### src/rtl/mdu_pkg.sv
// mdu_pkg: shared op encodings, FSM states and HI/LO funct decode for the multiply/divide unit
package mdu_pkg;
  localparam logic [1:0] MDU_MULT  = 2'd0;
  localparam logic [1:0] MDU_MULTU = 2'd1;
  localparam logic [1:0] MDU_DIV   = 2'd2;
  localparam logic [1:0] MDU_DIVU  = 2'd3;
  localparam logic [1:0] ST_IDLE  = 2'd0;
  localparam logic [1:0] ST_RUN   = 2'd1;
  localparam logic [1:0] ST_FINAL = 2'd2;
  localparam logic [5:0] FN_MFHI  = 6'h10;
  localparam logic [5:0] FN_MTHI  = 6'h11;
  localparam logic [5:0] FN_MFLO  = 6'h12;
  localparam logic [5:0] FN_MTLO  = 6'h13;
  localparam logic [5:0] FN_MULT  = 6'h18;
  localparam logic [5:0] FN_MULTU = 6'h19;
  localparam logic [5:0] FN_DIV   = 6'h1a;
  localparam logic [5:0] FN_DIVU  = 6'h1b;
  function automatic logic is_mdu_funct(input logic [5:0] funct);
    return funct inside {FN_MULT, FN_MULTU, FN_DIV, FN_DIVU};
  endfunction
  function automatic logic [1:0] funct_to_op(input logic [5:0] funct);
    return funct[1:0];
  endfunction
endpackage

### src/rtl/mdu_step.sv
// mdu_step: one radix-2 iteration, shift-add (multiply) or restoring shift-subtract (divide)
//   div: mode select; hi/lo: partial product or remainder/quotient; opd: multiplicand or divisor
//   hi_nxt/lo_nxt: state after this iteration
module mdu_step #(
  parameter int WIDTH = 32
) (
  input  logic             div,
  input  logic [WIDTH-1:0] hi,
  input  logic [WIDTH-1:0] lo,
  input  logic [WIDTH-1:0] opd,
  output logic [WIDTH-1:0] hi_nxt,
  output logic [WIDTH-1:0] lo_nxt
);
  logic [WIDTH:0] sum;
  logic [WIDTH:0] sh;
  logic [WIDTH-1:0] rem;
  logic ge;
  always_comb begin
    sum = {1'b0, hi} + (lo[0] ? {1'b0, opd} : '0);
    sh = {hi, lo[WIDTH-1]};
    ge = sh >= {1'b0, opd};
    // the remainder after a successful subtract always fits WIDTH bits
    rem = sh[WIDTH-1:0] - opd;
    hi_nxt = div ? (ge ? rem : sh[WIDTH-1:0]) : sum[WIDTH:1];
    lo_nxt = div ? {lo[WIDTH-2:0], ge} : {sum[0], lo[WIDTH-1:1]};
  end
endmodule

### src/rtl/mul_div_unit.sv
// mul_div_unit: iterative MULT/MULTU/DIV/DIVU unit with HI/LO registers
//   clk, rst (async, active-low); start/op/src_a/src_b issue an op; flush kills it
//   hi_we/lo_we/wdata: MTHI/MTLO; busy, done pulse, sticky div_by_zero; hi/lo registers
module mul_div_unit
  import mdu_pkg::*;
#(
  parameter int WIDTH = 32
) (
  input  logic             clk,
  input  logic             rst,
  input  logic             start,
  input  logic [1:0]       op,
  input  logic             flush,
  input  logic [WIDTH-1:0] src_a,
  input  logic [WIDTH-1:0] src_b,
  input  logic             hi_we,
  input  logic             lo_we,
  input  logic [WIDTH-1:0] wdata,
  output logic             busy,
  output logic             done,
  output logic             div_by_zero,
  output logic [WIDTH-1:0] hi,
  output logic [WIDTH-1:0] lo
);
  localparam int CNT_W = $clog2(WIDTH + 1);
  logic [1:0] state;
  logic [CNT_W-1:0] cnt;
  logic [WIDTH-1:0] acc_hi, acc_lo, opd, nxt_hi, nxt_lo, abs_a, abs_b;
  logic [2*WIDTH-1:0] prod;
  logic is_div, neg_q, neg_r, dz, sgn, a_neg, b_neg, accept, op_div;
  always_comb begin
    op_div = op inside {MDU_DIV, MDU_DIVU};
    sgn = op inside {MDU_MULT, MDU_DIV};
    a_neg = sgn & src_a[WIDTH-1];
    b_neg = sgn & src_b[WIDTH-1];
    abs_a = a_neg ? -src_a : src_a;
    abs_b = b_neg ? -src_b : src_b;
    prod = neg_q ? -{acc_hi, acc_lo} : {acc_hi, acc_lo};
    busy = state != ST_IDLE;
    accept = start & ~busy & ~flush;
  end
  mdu_step #(.WIDTH(WIDTH)) u_step (
    .div    (is_div),
    .hi     (acc_hi),
    .lo     (acc_lo),
    .opd    (opd),
    .hi_nxt (nxt_hi),
    .lo_nxt (nxt_lo)
  );
  always_ff @(posedge clk or negedge rst) begin
    if (!rst) begin
      state <= ST_IDLE;
      cnt <= '0;
      done <= 1'b0;
      div_by_zero <= 1'b0;
      hi <= '0;
      lo <= '0;
      acc_hi <= '0;
      acc_lo <= '0;
      opd <= '0;
      is_div <= 1'b0;
      neg_q <= 1'b0;
      neg_r <= 1'b0;
      dz <= 1'b0;
    end else begin
      done <= 1'b0;
      if (busy && flush) begin
        state <= ST_IDLE;
        cnt <= '0;
      end else if (state == ST_RUN) begin
        acc_hi <= nxt_hi;
        acc_lo <= nxt_lo;
        if (cnt == '0) state <= ST_FINAL;
        else cnt <= cnt - 1'b1;
      end else if (state == ST_FINAL) begin
        state <= ST_IDLE;
        done <= 1'b1;
        div_by_zero <= dz;
        // a zero divisor leaves |a| in the remainder, so sign-correcting it restores src_a
        hi <= is_div ? (neg_r ? -acc_hi : acc_hi) : prod[2*WIDTH-1:WIDTH];
        lo <= is_div ? (dz ? '1 : neg_q ? -acc_lo : acc_lo) : prod[WIDTH-1:0];
      end else begin
        if (hi_we) hi <= wdata;
        if (lo_we) lo <= wdata;
        if (accept) begin
          state <= ST_RUN;
          cnt <= CNT_W'(WIDTH - 1);
          is_div <= op_div;
          neg_q <= a_neg ^ b_neg;
          neg_r <= a_neg;
          dz <= op_div && src_b == '0;
          div_by_zero <= 1'b0;
          acc_hi <= '0;
          acc_lo <= op_div ? abs_a : abs_b;
          opd <= op_div ? abs_b : abs_a;
        end
      end
    end
  end
endmodule
### config.mk
export PLATFORM = ihp-sg13g2
export DESIGN_NAME = mul_div_unit
export DESIGN_NICKNAME = d
export VERILOG_FILES = /design/src/rtl/mdu_pkg.sv /design/src/rtl/mdu_step.sv /design/src/rtl/mul_div_unit.sv
export SDC_FILE = /design/constraint.sdc
export NUM_CORES = 1
export LEC_CHECK = 0
export ABC_AREA = 1
export BUFFER_PORTS_ARGS = -buffer_cell sg13g2_buf_2
export CAP_MARGIN = 25
export CORE_MARGIN = 20
export CORE_UTILIZATION = 30
export CTS_CLUSTER_DIAMETER = 120
export DETAILED_ROUTE_END_ITERATION = 8
export PLACE_DENSITY = 0.55
export SLEW_MARGIN = 20
export SYNTH_ARGS = -nofsm -noshare
export SYNTH_HDL_FRONTEND = slang
export SYNTH_SLANG_ARGS = --single-unit
### constraint.sdc
create_clock -name clk -period 9.39 [get_ports clk]
set_input_delay 1.878 -clock clk [delete_from_list [all_inputs] [get_ports clk]]
set_output_delay 1.878 -clock clk [all_outputs]
set_load 0.01 [all_outputs]
# Word level (Yosys, flattened, before mapping)
# Index checks and enable logic that the tools add are counted.
# W data, S select, Z words.
[op_classes]
n_eq_ne = 8
n_addsub = 8
muxes = 39
n_bitwise = 10
n_reduce_logical = 21
n_lt_le_gt_ge = 1
[op_table]
columns = ["operator", "count"]
rows = [
  ["$mux W32", 23],
  ["$neg A32 Y32", 4],
  ["$mux W64", 1],
  ["$neg A64 Y64", 1],
  ["$add A32 B33 Y33", 1],
  ["$ge A33 B32 Y1", 1],
  ["$logic_not A32 Y1", 1],
  ["$sub A32 B32 Y32", 1],
  ["$mux W6", 5],
  ["$reduce_and A3 Y1", 5],
  ["$reduce_bool A2 Y1", 7],
  ["$mux W2", 5],
  ["$eq A2 B2 Y1 const B", 3],
  ["$logic_not A6 Y1", 1],
  ["$ne A3 B3 Y1 const B", 2],
  ["$sub A6 B1 Y6 const B", 1],
  ["$mux W1", 5],
  ["$not A1 Y1", 5],
  ["$and A1 B1 Y1", 4],
  ["$reduce_and A4 Y1", 1],
  ["$reduce_bool A4 Y1", 1],
  ["$ne A3 B2 Y1 const B", 1],
  ["$reduce_bool A3 Y1", 1],
  ["$eq A2 B1 Y1 const B", 1],
  ["5 further kinds", 6],
]
[word_totals]
register_bits = 174
out_inout_bits = 67
in_bits = 104

# Logic depth before layout (Yosys ltp)
# Gate-level depths: netlist of run 1.
[logic_depth]
ltp_word = 8
depth_mapped = 41

# By module
# A second synthesis of run 1 with hierarchy kept.
[unflattened]
cells_unflattened = 2293
hier_area_um2 = 27046.8
[modules_own_cells]
columns = ["mod", "instances", "area_each_um2", "cells_per_inst"]
rows = [
  ["mul_div_unit", 1, 19787.5, 1461],
  ["mdu_step", 1, 7259.3, 832],
]

# Least setup slack after synthesis of run 1
# Ideal clock, no wire load.
[synth_path]
path_type = "input -> register"
start = "input port src_a[0]"
end = "register acc_lo[31]"
stages = 34
arrival_ps = 4598
required_time_ps = 9262
path_slack_ps = 4664
path_buffers = 2
setup_ps = 128
cell_sequence = "buf_1 -> inv_1 -> nand3_1 -> or2_1 -> buf_1 -> nor3_1 -> nand3b_1 -> or2_1 -> nor2_1 -> inv_1 -> nor2_1 -> inv_1 -> nor2_1 -> nand2b_1 -> nor2_1 -> inv_1 -> nor2_1 -> inv_1 -> nor2_1 -> inv_1 -> nor2_1 -> nand3b_1 -> nor2_1 -> inv_1 -> nor2_1 -> nand2b_1 -> nor3_1 -> nand3b_1 -> nor2_1 -> nand2_1 -> or2_1 -> a21oi_1 -> o21ai_1 -> a22oi_1"
[synth_via]
elab_chain_cells = 6
[synth_lines]
columns = ["item", "line", "text"]
rows = [
  ["start: declaration", "mul_div_unit.sv:14", "input logic [WIDTH-1:0] src_a,"],
  ["$neg A32 Y32", "mul_div_unit.sv:36", "abs_a = a_neg ? -src_a : src_a;"],
  ["$mux W32", "mul_div_unit.sv:36", ""],
  ["$mux W32", "mul_div_unit.sv:94", "acc_lo <= op_div ? abs_a : abs_b;"],
  ["$mux W32", "mul_div_unit.sv:85", "if (accept) begin"],
  ["$mux W32", "mul_div_unit.sv:75", "end else if (state == ST_FINAL) begin"],
  ["$mux W32", "mul_div_unit.sv:70", "end else if (state == ST_RUN) begin"],
  ["end signal: assignment", "mul_div_unit.sv:72", "acc_lo <= nxt_lo;"],
  ["end signal: assignment", "mul_div_unit.sv:94", ""],
  ["end: declaration", "mul_div_unit.sv:28", "logic [WIDTH-1:0] acc_hi, acc_lo, opd, nxt_hi, nxt_lo, abs_a, abs_b;"],
]
# No other way between the ends. The select of a mux whose other input is x is not followed.
# A chain may end at the register's enable or synchronous reset.

# Worst setup path after layout of run 1
[layout_path]
start = "input port src_b[0]"
end = "register acc_lo[31]"
[layout_via]
elab_chain_cells = 6
[layout_lines]
columns = ["item", "line", "text"]
rows = [
  ["start: declaration", "mul_div_unit.sv:15", "input logic [WIDTH-1:0] src_b,"],
  ["$neg A32 Y32", "mul_div_unit.sv:37", "abs_b = b_neg ? -src_b : src_b;"],
  ["$mux W32", "mul_div_unit.sv:37", ""],
  ["$mux W32", "mul_div_unit.sv:94", ""],
  ["$mux W32", "mul_div_unit.sv:85", ""],
  ["$mux W32", "mul_div_unit.sv:75", ""],
  ["$mux W32", "mul_div_unit.sv:70", ""],
]
# No other way between the ends. The select of a mux whose other input is x is not followed.

==> results of run 1 <==
stage by stage:
stage / power [uW] / setup WS (ns) / cell area (um^2)
final: 4720 / 4.35 / 29700
after global routing: 5030 / 3.88 / 29700
after global placement: 3610 / 4.20 / 27400
after floorplan: 2990 / 4.66 / 26000
after CTS: 4710 / 4.45 / 29700
after detailed placement: 3640 / 4.15 / 27400
worst min-delay path: stages, from the launching register on:
cell,delay (ns)
dfrbpq_1,0.18
inv_1,0.03
a21oi_1,0.03
cell usage in the layout, fill, tap and decap left out, types with 3 or more instances in the layout:
cell / instances
nand2_1: 302
inv_1: 273
a21oi_1: 259
o21ai_1: 252
nor2_1: 200
dfrbpq_1: 174
buf_1: 174
buf_2: 170
a22oi_1: 136
nand3_1: 125
xnor2_1: 74
nor3_1: 54
nand2b_1: 52
buf_16: 49
xor2_1: 31
nor2b_1: 25
nand3b_1: 19
nor2_2: 14
nand2_2: 12
and3_1: 8
a21o_1: 8
inv_2: 6
and2_1: 5
or2_1: 4
nand4_1: 3
a21oi_2: 3
worst max path at each step:
stage          startpoint                endpoint  slack, ns  cells past startpoint
2_1_floorplan    src_a[0]  acc_lo[31]$_DFFE_PN0P_       4.66                     34
3_5_place_dp     src_b[0]  acc_lo[31]$_DFFE_PN0P_       4.15                     34
5_1_grt          src_b[0]  acc_lo[31]$_DFFE_PN0P_       3.88                     34
3_3_place_gp     src_b[0]  acc_lo[31]$_DFFE_PN0P_       4.20                     34
6_report         src_b[0]  acc_lo[31]$_DFFE_PN0P_       4.35                     34
4_1_cts          src_b[0]  acc_lo[31]$_DFFE_PN0P_       4.45                     34
cell type report:
| cell class | instances | area, um^2 |
|---|---|---|
| Sequential cell | 174 | 8520 |
| Clock buffer | 49 | 2220 |
| Multi-Input combinational cell | 1592 | 14600 |
| Fill cell | 5763 | 55800 |
| Clock inverter | 14 | 76.2 |
| Inverter | 268 | 1510 |
| Timing Repair Buffer | 344 | 2810 |
power breakdown:
group | internal (uW) | switching [uW]
combinational | 689 | 1270
clock | 760 | 301
sequential | 1450 | 245
total | 2900 | 1810
state kept, by name, summed over array words and instances, names as in the netlist:
name and count:
acc_hi 32, acc_lo 32, hi 32, lo 32
opd 32, cnt 6, state 2, div_by_zero 1
done 1, dz 1, is_div 1, neg_q 1
neg_r 1
kinds of logic after synthesis:
logic type / count (synthesis)
flops: 174
buf+inv: 447
compound gates: 660
simple gates: 827
xor+xnor: 105
routing by layer:
layer   routed length (um)  share of wire, %  vias to the layer above  GRT usage, %
Metal5                  86              0.11                        -             0
Metal4                4440               5.7                        7         0.254
Metal3               34700                44                      564          14.4
Metal2               39100                50                     7556          22.1
Metal1                   -                 -                     7901             -
synthesized netlist by cell type (all sizes together):
master	count
a221oi	2
or2	4
nand2b	52
a21o	8
inv	268
nand2	314
and3	8
o21ai	252
nor4	1
a21oi	262
nand4	3
xnor2	74
and2	5
nand3b	19
xor2	31
dfrbpq	174
nor2b	26
nor2	214
a22oi	136
buf	179
nand3	125
nor3	56
==> results.json, run 1 <==
{
  "synth_comb_area_leader": "simple AND/OR/NAND/NOR gates",
  "grt_pass1_wl_um": 114000,
  "cts_tree": "done",
  "cpPeakStageDelay_ns": 0.20,
  "cts_made_buffers": 49,
  "ys_types": 33,
  "htree_levels": 5,
  "drv_slew": 0,
  "first_iter_violations": 906,
  "tightest_slew_ns": 0.466,
  "die_w_um": 334,
  "reg2reg_from": "acc_lo[0]$_DFFE_PN0P_",
  "holdCritPathClass": "register to register",
  "drtAntennaViolNets": 0,
  "post-route-period-util_pct": 53.6,
  "yosysWarnings": 1,
  "crit_buf_inv": 6,
  "place_congestion": 0.515,
  "overflow": 0,
  "synth.mux.area_fraction_pct": 0,
  "cts-root-buf": "buf_16",
  "coreArea_mm2": 0.0855,
  "syn_inst": 2213,
  "cp-end-kind": "register",
  "clock_skew_ns": 0.00891,
  "crit_required_ns": 9.55,
  "post_cts.repair.setup_buffers": 0,
  "final_cells": 2441,
  "r2r_cells": 38,
  "layout-drive-gt1-share_pct": 10.7,
  "synthesis.nets": 2317,
  "final_nets": 2533,
  "via_per_inst": 6.57,
  "slew-limit-headroom_pct": 81.4,
  "grt_pass1_vias": 15500,
  "synth_seq_cells": 174,
  "cp_top_family": "simple AND/OR/NAND/NOR gates",
  "hold_violations": 0,
  "holdPathStages": 2,
  "syn-cell-area_mm2": 0.0260,
  "path_clk_slew_ns": 0.02,
  "synthSimpleGateAreaFrac_pct": 26.0,
  "cts_buffer_depth": 3,
  "crit_slowest_cell": "nor3_1",
  "synth-compound-area-share_pct": 24.2,
  "synth_area_leader_cell": "dfrbpq_1",
  "remaining_drc_errors": 0,
  "worstPathArrival_ns": 5.20,
  "min_from": "cnt[5]$_DFFE_PN0P_",
  "track_usage_pct": 9.00,
  "synth.area.top_cells": "dfrbpq_1 33%, a21oi_1 9.0%, o21ai_1 8.8%",
  "utilization_pct": 34.8,
  "violations": "max-fanout violations",
  "status": "complete, but fails checks",
  "hold_buffers": 0,
  "antenna_found_initial": 0,
  "nWellTaps": 0,
  "firstDrtPassIters": 5,
  "vias": 16000,
  "io_buffers": 170,
  "num_rows": 77,
  "critPathLaunchType": "input pin",
  "period_minus_slack_ns": 5.04,
  "grt_max_degree": 17,
  "p_leak_uw": 3.61,
  "yosysTopAreaCellShare_pct": 32.8,
  "vdd_ir_drop_max_mv": 4.31,
  "ios": 171,
  "insertedDiodeCount": 0,
  "cts_resized": 0,
  "drv_fanout": 1,
  "min_to": "cnt[5]$_DFFE_PN0P_",
  "final.setup.tns_ns": 0,
  "placed_cells": 2378,
  "die_area_mm2": 0.112,
  "avgSynthCellArea_um2": 11.7,
  "yosysSeqAreaShare_pct": 32.8,
  "die_h_um": 334,
  "max_freq_ghz": 0.199,
  "crit_fanout": 4,
  "timing.hold.ws_ns": 0.274,
  "routed_wl_um": 78200,
  "hpwl_um": 66100,
  "area_growth_pct": 14.3,
  "synthXorXnorAreaFrac_pct": 5.86,
  "clock-sinks": 174,
  "max-cap-violations": 0,
  "rrSetupSlack_ns": 5.08,
  "worstSetupPathType": "input pin to register",
  "timing.rr.end": "hi[22]$_DFFE_PN0P_",
  "rsz0062_at_grt": "false",
  "power_density_mw_per_mm2": 159,
  "setup_viol": 0,
  "path_common_cell": "nor2_1",
  "clock_latency_ns": 0.30,
  "post_drt_wl_per_cell_um": 32.1,
  "initial_utilization_pct": 30.4
}
Power figures use the tool's default switching activity.
==> inputs of run 2 (changes only) <==
clock period = 5 ns   (was 9.39 ns; I/O delays follow)
==> run 2 against run 1 <==
Effect of this change:
- the run still ends with max-fanout violations unresolved
- highest routed layer unchanged
- power is 88% higher
- combinational power is 88% higher
- global-route usage is 0.052 points lower
- clock skew is 0.017 ns higher
- non-clock buffer count is 4 higher
- sequential share of layout area hardly changed
==> results.json, run 2 (synthesis results as in run 1) <==
{
  "status": "complete, but fails checks",
  "violations": "max-fanout violations",
  "path_common_cell": "nor2_2",
  "clock_skew_ns": 0.0257,
  "htree_levels": 5,
  "power.total_uw": 8860,
  "remaining_drc_errors": 0,
  "wl_metal2_um": 39100,
  "slew-limit-headroom_pct": 84.3,
  "seqPwrFrac_pct": 35.9,
  "insertedDiodeCount": 0,
  "cpPeakStageDelay_ns": 0.32,
  "metal4WireLength_um": 3930,
  "grt_pass1_wl_um": 114000,
  "rsz0062_at_grt": "false",
  "path_clk_slew_ns": 0.02,
  "track_usage_pct": 8.94,
  "worstPathArrival_ns": 4.42,
  "place_congestion": 0.512,
  "power_density_mw_per_mm2": 298,
  "crit_fanout": 7,
  "final_cells": 2445,
  "p_leak_uw": 3.59,
  "cts-root-buf": "buf_16",
  "ios": 171,
  "hpwl_um": 65600,
  "tightest_slew_ns": 0.393,
  "rrSetupSlack_ns": 0.76,
  "die_w_um": 334,
  "overflow": 0,
  "final.setup.tns_ns": 0,
  "grt_pass1_vias": 15400,
  "die_h_um": 334,
  "post-route-period-util_pct": 84.8,
  "firstDrtPassIters": 4,
  "clock-sinks": 174,
  "vdd_ir_drop_max_mv": 12.0,
  "p_int_uw": 5450,
  "post_drt_wl_per_cell_um": 31.9,
  "final_nets": 2537,
  "grt_max_degree": 17,
  "nWellTaps": 0,
  "post_cts.repair.setup_buffers": 0,
  "p_sw_uw": 3400,
  "cp-end-kind": "register",
  "layout-drive-gt1-share_pct": 10.6,
  "area_growth_pct": 14.4,
  "worstSetupPathType": "register to register",
  "holdPathStages": 2,
  "placed_cells": 2382,
  "initial_utilization_pct": 30.4,
  "p_clk_share_pct": 22.6,
  "min_to": "cnt[5]$_DFFE_PN0P_",
  "min_from": "cnt[5]$_DFFE_PN0P_",
  "hold_violations": 0,
  "timing.rr.end": "hi[29]$_DFFE_PN0P_",
  "r2r_cells": 38,
  "final_common_cell": "nand2_1",
  "crit_required_ns": 5.18,
  "num_rows": 77,
  "drv_fanout": 1,
  "max-cap-violations": 0,
  "cts_tree": "done",
  "cp_top_family": "simple AND/OR/NAND/NOR gates",
  "cts_resized": 0,
  "final_cell_mix": "302 x nand2_1, 273 x inv_1, 259 x a21oi_1, 252 x o21ai_1, 200 x nor2_1",
  "die_area_mm2": 0.112,
  "switching_share_pct": 38.4,
  "first_iter_violations": 859,
  "crit_buf_inv": 5,
  "wl_metal3_um": 34800,
  "period_minus_slack_ns": 4.24,
  "crit_start": "acc_lo[0]$_DFFE_PN0P_",
  "clock_latency_ns": 0.31,
  "cts_buffer_depth": 3,
  "cts_made_buffers": 49,
  "hold_buffers": 0,
  "drtAntennaViolNets": 0,
  "io_buffers": 170,
  "utilization_pct": 34.8,
  "setup_viol": 0,
  "comb_power_share_pct": 41.5,
  "drv_slew": 0,
  "routed_wl_um": 77900,
  "critPathLaunchType": "register",
  "crit_slowest_cell": "dfrbpq_1",
  "max_freq_ghz": 0.236,
  "vias": 16000,
  "via_per_inst": 6.56,
  "holdCritPathClass": "register to register",
  "antenna_found_initial": 0,
  "coreArea_mm2": 0.0855,
  "reg2reg_from": "acc_lo[0]$_DFFE_PN0P_"
}
[run 2: cell count changes in the layout (fill, tap and decap cells not counted)]
cell   delta
buf_1     +4
[run 2: power by group through the flow]
| stage | clock, uW | sequential [uW] | combinational [uW] |
|---|---|---|---|
| 5_1_grt | 2080 | 3250 | 4100 |
| 6_report | 2000 | 3180 | 3680 |
| 4_1_cts | 2010 | 3190 | 3650 |
| 3_5_place_dp | 0 | 3200 | 3630 |
| 3_3_place_gp | 0 | 3190 | 3590 |
| 2_1_floorplan | 0 | 2940 | 2670 |
[run 2: per-layer routing]
| metal | vias up | track usage, % | part of all wire [%] |
|---|---|---|---|
| Metal1 | 7903 | - | - |
| Metal2 | 7618 | 21.9 | 50 |
| Metal3 | 507 | 14.4 | 45 |
| Metal4 | 8 | 0.224 | 5.0 |
| Metal5 | - | 0 | 0.041 |
[run 2: stage by stage]
step / cell area [um^2] / worst slack (ns) / hold WS [ns]
floorplan: 26000 / 1.15 / 0.246
global placement: 27400 / 0.710 / 0.256
detailed placement: 27400 / 0.667 / 0.263
CTS: 29700 / 0.830 / 0.269
global route: 29700 / 0.374 / 0.287
finish: 29700 / 0.762 / 0.268
[run 2: cell type report]
cell class	count	area, um^2
inverters	268	1510
flip-flops and latches	174	8520
clock inverters	14	76.2
fillers	5846	55800
multi-input cells	1592	14600
repair buffers	348	2830
clock buffers	49	2220
[run 2: how the worst max path moves through the flow]
stage | endpoint | slack [ns] | cells past startpoint
floorplan | acc_lo[31]$_DFFE_PN0P_ | 1.15 | 34
finish | hi[29]$_DFFE_PN0P_ | 0.76 | 38
global route | acc_hi[6]$_DFFE_PN0P_ | 0.37 | 40
CTS | hi[29]$_DFFE_PN0P_ | 0.83 | 38
global placement | acc_lo[31]$_DFFE_PN0P_ | 0.71 | 34
detailed placement | acc_lo[31]$_DFFE_PN0P_ | 0.67 | 33
[run 2: worst register-to-register path, delay by kind of cell (launching register included)]
family,cells,stage delay [ns]
buf+inv,5,0.23
simple gates,30,3.08
flops,1,0.32
compound gates,3,0.50
